**src/rtl/data_mem_arbiter.sv**
```systemverilog
// data_mem_arbiter: shares the single-port data RAM between the CPU data port
// and a DMA/loader port. The CPU gets zero-wait access whenever it wins.
// The DMA wins when the CPU is idle, when it has waited STARVE_LIMIT cycles,
// or while it holds a locked burst. The RAM is clocked on the inverted CLK,
// so mem_q_i for the address presented in a cycle is valid before that
// cycle's rising edge.
//
// Handshake semantics:
//   - CPU: cpu_req_i asks for an access this cycle. The access is performed
//     in every cycle where cpu_req_i=1 and cpu_stall_o=0. While stalled the
//     CPU holds address, data and we.
//   - DMA: dma_req_i is a valid that is held with its address, data and we
//     until dma_gnt_o=1. The beat completes in the dma_gnt_o cycle. A granted
//     read returns data one cycle later as a one-cycle dma_rvalid_o pulse.
//   - dma_lock_i asks to keep ownership for up to BURST_MAX beats. Dropping
//     it ends the burst at the next edge.
module data_mem_arbiter #(
  parameter int AW           = 12,
  parameter int DW           = 32,
  parameter int STARVE_LIMIT = 8,
  parameter int BURST_MAX    = 4
) (
  input  logic          CLK,
  input  logic          RST,
  input  logic          cpu_req_i,
  input  logic [AW-1:0] cpu_addr_i,
  input  logic [DW-1:0] cpu_wdata_i,
  input  logic          cpu_we_i,
  output logic          cpu_stall_o,
  output logic [DW-1:0] cpu_rdata_o,
  input  logic          dma_req_i,
  input  logic          dma_lock_i,
  input  logic [AW-1:0] dma_addr_i,
  input  logic [DW-1:0] dma_wdata_i,
  input  logic          dma_we_i,
  output logic          dma_gnt_o,
  output logic          dma_rvalid_o,
  output logic [DW-1:0] dma_rdata_o,
  output logic [AW-1:0] mem_address_o,
  output logic [DW-1:0] mem_data_o,
  output logic          mem_we_o,
  input  logic [DW-1:0] mem_q_i,
  output logic          dbg_state_o
);

  typedef enum logic {
    ST_ARB   = 1'b0,
    ST_BURST = 1'b1
  } state_t;

  localparam int SW = $clog2(STARVE_LIMIT + 1);
  localparam int BW = $clog2(BURST_MAX + 1);
  localparam logic [SW-1:0] STARVE_MAX = SW'(STARVE_LIMIT);
  // The beat that brings the burst count up to BURST_MAX is the last one held
  // under lock. The first beat is taken in ARB, so a burst holds exactly
  // BURST_MAX beats.
  localparam logic [BW-1:0] BEAT_LAST = BW'(BURST_MAX - 1);
  // With BURST_MAX=1 the single locked beat completes in ARB, so the arbiter
  // never enters BURST.
  localparam logic CAN_BURST = (BURST_MAX > 1);

  state_t        state_q, state_d;
  logic [SW-1:0] starve_cnt;
  logic [BW-1:0] beat_cnt;
  logic          in_burst;
  logic          dma_win;
  logic          burst_exit;

  assign cpu_rdata_o = mem_q_i;
  assign dbg_state_o = state_q;

  // Arbitration decision, next state and RAM port mux.
  always_comb begin
    in_burst      = (state_q == ST_BURST);
    dma_win       = 1'b0;
    burst_exit    = 1'b0;
    state_d       = state_q;
    cpu_stall_o   = 1'b0;
    dma_gnt_o     = 1'b0;
    mem_address_o = cpu_addr_i;
    mem_data_o    = cpu_wdata_i;
    mem_we_o      = 1'b0;

    if (in_burst) dma_win = dma_req_i;
    else          dma_win = dma_req_i & (~cpu_req_i | (starve_cnt == STARVE_MAX));

    case (state_q)
      ST_ARB: begin
        if (dma_win & dma_lock_i & CAN_BURST) state_d = ST_BURST;
      end
      ST_BURST: begin
        if (~dma_lock_i | (dma_win & (beat_cnt == BEAT_LAST))) begin
          state_d    = ST_ARB;
          burst_exit = 1'b1;
        end
      end
      default: state_d = ST_ARB;
    endcase

    dma_gnt_o   = dma_win;
    cpu_stall_o = cpu_req_i & (dma_win | in_burst);

    if (dma_win) begin
      mem_address_o = dma_addr_i;
      mem_data_o    = dma_wdata_i;
    end

    // No write unless the selected port is granted; nothing is written
    // while reset is high, even mid-cycle.
    if (dma_win) mem_we_o = dma_we_i & ~RST;
    else         mem_we_o = cpu_we_i & cpu_req_i & ~cpu_stall_o & ~RST;
  end

  // State register.
  always_ff @(posedge CLK or posedge RST) begin
    if (RST) state_q <= ST_ARB;
    else     state_q <= state_d;
  end

  // Starvation and burst-beat counters.
  always_ff @(posedge CLK or posedge RST) begin
    if (RST) begin
      starve_cnt <= '0;
      beat_cnt   <= '0;
    end else begin
      // Leaving a burst clears the count so a waiting CPU wins next cycle.
      if (burst_exit | dma_win | ~dma_req_i) starve_cnt <= '0;
      else if (starve_cnt != STARVE_MAX)     starve_cnt <= starve_cnt + 1'b1;

      if ((state_q == ST_ARB) && (state_d == ST_BURST)) beat_cnt <= BW'(1);
      else if (in_burst && dma_win)                     beat_cnt <= beat_cnt + 1'b1;
    end
  end

  // DMA read return: capture RAM q at the end of the granted read cycle.
  always_ff @(posedge CLK or posedge RST) begin
    if (RST) begin
      dma_rvalid_o <= 1'b0;
      dma_rdata_o  <= '0;
    end else begin
      dma_rvalid_o <= dma_win & ~dma_we_i;
      if (dma_win & ~dma_we_i) dma_rdata_o <= mem_q_i;
    end
  end

endmodule

```
**config.mk**
```make
export PLATFORM = ihp-sg13g2
export DESIGN_NAME = data_mem_arbiter
export DESIGN_NICKNAME = d
export VERILOG_FILES = /design/src/rtl/data_mem_arbiter.sv
export SDC_FILE = /design/constraint.sdc
export NUM_CORES = 1
export LEC_CHECK = 0
export ABC_CLOCK_PERIOD_IN_PS = 4900
export BUFFER_PORTS_ARGS = -buffer_cell sg13g2_buf_1
export CAP_MARGIN = 15
export CORE_AREA = 20 20 131 134
export CTS_CLUSTER_DIAMETER = 80
export DETAILED_ROUTE_END_ITERATION = 6
export DIE_AREA = 0 0 151 154
export GPL_TIMING_DRIVEN = 0
export MAX_ROUTING_LAYER = Metal4
export PLACE_DENSITY = 0.81
export SYNTH_ARGS = -nofsm -noshare
export SYNTH_HDL_FRONTEND = slang
export SYNTH_SLANG_ARGS = --single-unit
```
**constraint.sdc**
```tcl
create_clock -name CLK -period 4.9 [get_ports CLK]
set_input_delay 1.47 -clock CLK [delete_from_list [all_inputs] [get_ports CLK]]
set_output_delay 1.47 -clock CLK [all_outputs]
set_load 0.005 [all_outputs]
```
==> results.py <==
metrics = {
    "pwr": {
        "switchingPower_w": 0.000180,
        "p_seq_share_pct": 60.7,
        "power_frac_clock_pct": 16.7,
        "p_comb_share_pct": 22.6,
        "power_density_mw_per_mm2": 140,
        "p_leak_nw": 406,
        "intPower_w": 0.000718,
        "switching_share_pct": 20.0,
        "irDropWorstVdd_uv": 2240,
        "total_power_w": 0.000898,
    },
    "cells_and_area": {
        "final_nets": 597,
        "diodes": 0,
        "multi_input_area_mm2": 0.00177,
        "drive_gt1_share_pct": 4.21,
        "fillers": 645,
        "area_delta_synth_final_pct": 45.8,
        "final_common_cell": "buf_1",
        "seqCellArea_mm2": 0.00201,
        "final_cell_mix": "287 x buf_1, 76 x mux2_1, 41 x dfrbpq_1, 13 x inv_1, 9 x buf_4",
    },
    "cts": {
        "clockRootBuffer": "buf_4",
        "clk_transition_reported_paths_ns": 0.04,
        "cts.sinks": 41,
        "tritoncts": "done",
        "cts.repair.resized": 0,
        "cts_setup_buffers": 0,
        "htreeDepth": 3,
        "numCtsBuffers": 9,
        "cts.path.max_buffers": 2,
        "clock_latency_ns": 0.22,
        "postCtsHoldBufs": 0,
    },
    "worst_hold_path": {
        "hp-class": "reg -> reg",
        "whs_endpoint": "dma_rdata_o[17]",
        "hold_start": "dma_rdata_o[17]",
        "hold_path_depth": 1,
    },
    "critical_path": {
        "slowest_delay_ns": 0.35,
        "r2r_cells": 7,
        "arrival_ns": 3.07,
        "r2r_start": "starve_cnt[0]",
        "crit_path_frequent_cell": "buf_1",
        "crit_start": "cpu_req_i",
        "crit_type": "in -> out",
        "cp_data_required_time_ns": 3.43,
        "critPathLaunchType": "primary input",
        "path_cells": "buf_1 -> nor2b_1 -> o21ai_1 -> nand2_2 -> buf_8 -> buf_1 -> buf_16 -> buf_1 -> mux2_1 -> buf_1",
        "cp.buffers_inverters": 6,
        "r2r_slack_ns": 3.36,
        "slowest_stage": "buf_1",
        "critPathTopFamily": "buffers and inverters",
        "reg2reg_to": "dma_rdata_o[19]",
        "crit_fanout": 8,
        "crit_path_end_kind": "primary output",
    },
    "timing": {
        "period_share_pct": 92.6,
        "final.setup.tns_ns": 0,
        "drv_fanout": 0,
        "fin_crit_ns": 4.54,
        "holdWs_ns": 0.318,
        "grt_setup_unrepaired": "false",
        "final_max_slew_viol_count": 0,
        "fin_ws_ns": 0.361,
        "finalSetupViolations": 0,
        "fmax_ghz": 0.220,
        "skew_ns": 0.00459,
        "finalHoldViolations": 0,
        "tightest_slew_ns": 0.444,
        "slew_headroom_pct": 82.3,
    },
    "placement": {
        "post-place-ws_ns": 0.334,
        "portBuffers": 239,
        "globalplace.congestion": 0.847,
        "hpwl_um": 12400,
    },
    "drt": {
        "finalWirelength_um": 13800,
        "first_iter_violations": 74,
        "wire_per_inst_um": 29.0,
        "vias_per_cell": 4.87,
        "ant_nets": 0,
        "vias": 2311,
        "drc_errors": 0,
        "firstDrtPassIters": 4,
    },
    "die": {
        "placementRows": 29,
        "initial_utilization_pct": 36.4,
        "fp.dieH_um": 154,
        "io_pins": 240,
        "die_w_um": 151,
        "tap_cells": 0,
        "core-area_mm2": 0.0121,
        "dieArea_mm2": 0.0233,
    },
    "global_routing": {
        "antenna_found_initial": 0,
        "grt_usage_pct": 10.6,
        "grt_pass1_vias": 2557,
        "grt_max_degree": 11,
        "grt_pass1_wl_um": 19400,
        "grt-ovfl-total": 0,
    },
    "synthesis": {
        "yosysUniqueCellTypes": 23,
        "ys_seq_area_share_pct": 45.5,
        "synth_nets": 331,
        "ys.flop_type": "dfrbpq_1",
        "ys_warn_count": 1,
        "syn-cell-area_mm2": 0.00441,
        "synth_seq_cells": 41,
        "syn-instance-count": 204,
        "postSynthAreaPerCell_um2": 21.6,
    },
    "job": {
        "maxCapViolCount": 0,
    },
    "outcome": {
        "status": "complete, no violations",
    },
}
## Yosys cell counts, types with 2 or more instances
| master | instances | area, µm² |
|---|---|---|
| and2_1 | 3 | 27.2 |
| nand3_1 | 3 | 27.2 |
| nor2_1 | 4 | 29.0 |
| a22oi_1 | 2 | 21.7 |
| or2_1 | 3 | 27.2 |
| buf_1 | 32 | 232 |
| nand2_1 | 4 | 29.0 |
| nor3_1 | 2 | 18.1 |
| nor2b_1 | 4 | 36.3 |
| dfrbpq_1 | 41 | 2010 |
| buf_8 | 2 | 47.2 |
| xnor2_1 | 2 | 29.0 |
| a21o_1 | 3 | 38.1 |
| a21oi_1 | 4 | 36.3 |
| mux2_1 | 76 | 1380 |
| inv_1 | 6 | 32.7 |
| buf_16 | 7 | 318 |
## worst max path at each step
stage                         to  slack (ns)  cells past startpoint
2_1_floorplan   mem_address_o[0]        1.28                      6
3_3_place_gp      mem_data_o[28]        1.02                      8
3_5_place_dp   mem_address_o[10]        0.33                     10
4_1_cts        mem_address_o[10]        0.33                     10
5_1_grt           mem_data_o[11]        0.21                     10
6_report        mem_address_o[8]        0.36                     10
## worst reg2reg max path, stage by stage, from the launching register on
cell	delay [ns]
dfrbpq_1	0.22
or2_1	0.15
o21ai_1	0.28
and2_1	0.17
buf_8	0.10
buf_16	0.08
buf_1	0.20
mux2_1	0.22
## power groups by stage
stage	logic (W)	registers [W]	clock network, W
floorplan	0.000103	0.000550	0
global placement	0.000197	0.000548	0
detailed placement	0.000204	0.000551	0
CTS	0.000207	0.000545	0.000155
global route	0.000222	0.000549	0.000170
finish	0.000203	0.000545	0.000150
## sequential cells by signal (all words and copies together), names as in the netlist
name and flops:
dbg_state_o 1, dma_rdata_o 32, beat_cnt 3, starve_cnt 4
dma_rvalid_o 1
## logic make-up (layout without fill, tap and decap cells)
kind of cell / Yosys count / count (layout) / synth area share, %
AND/OR/NAND/NOR: 27 / 27 / 5.43
XOR/XNOR: 2 / 2 / 0.658
flip-flops: 41 / 41 / 45.5
buffers and inverters: 47 / 318 / 14.3
AO/OA/AOI/OAI: 10 / 10 / 2.38
multiplexers: 77 / 77 / 31.7
## metal layers
metal / vias up / global-route usage [%] / wire length (µm)
Metal4: 0 / 0 / 99
Metal5: - / - / 0
Metal3: 19 / 14.0 / 7500
Metal2: 1039 / 16.9 / 6170
Metal1: 1253 / - / -
## area by class of cell
type	instances	share of cell area, %
Clock inverter	7	0.593
Multi-Input combinational cell	116	27.6
Sequential cell	41	31.2
Inverter	6	0.508
Buffer	41	9.28
Timing Repair Buffer	255	28.8
Clock buffer	9	2.03
## metrics by stage
step                      instances  area, µm²  util (%)
after floorplan                 204       4410         -
after global placement          443       6150      50.8
after detailed placement        458       6250      51.7
after CTS                       474       6420      53.1
after global routing            475       6430      53.1
final                           475       6430      53.1
Note: power is estimated with default switching activity, not from simulation.
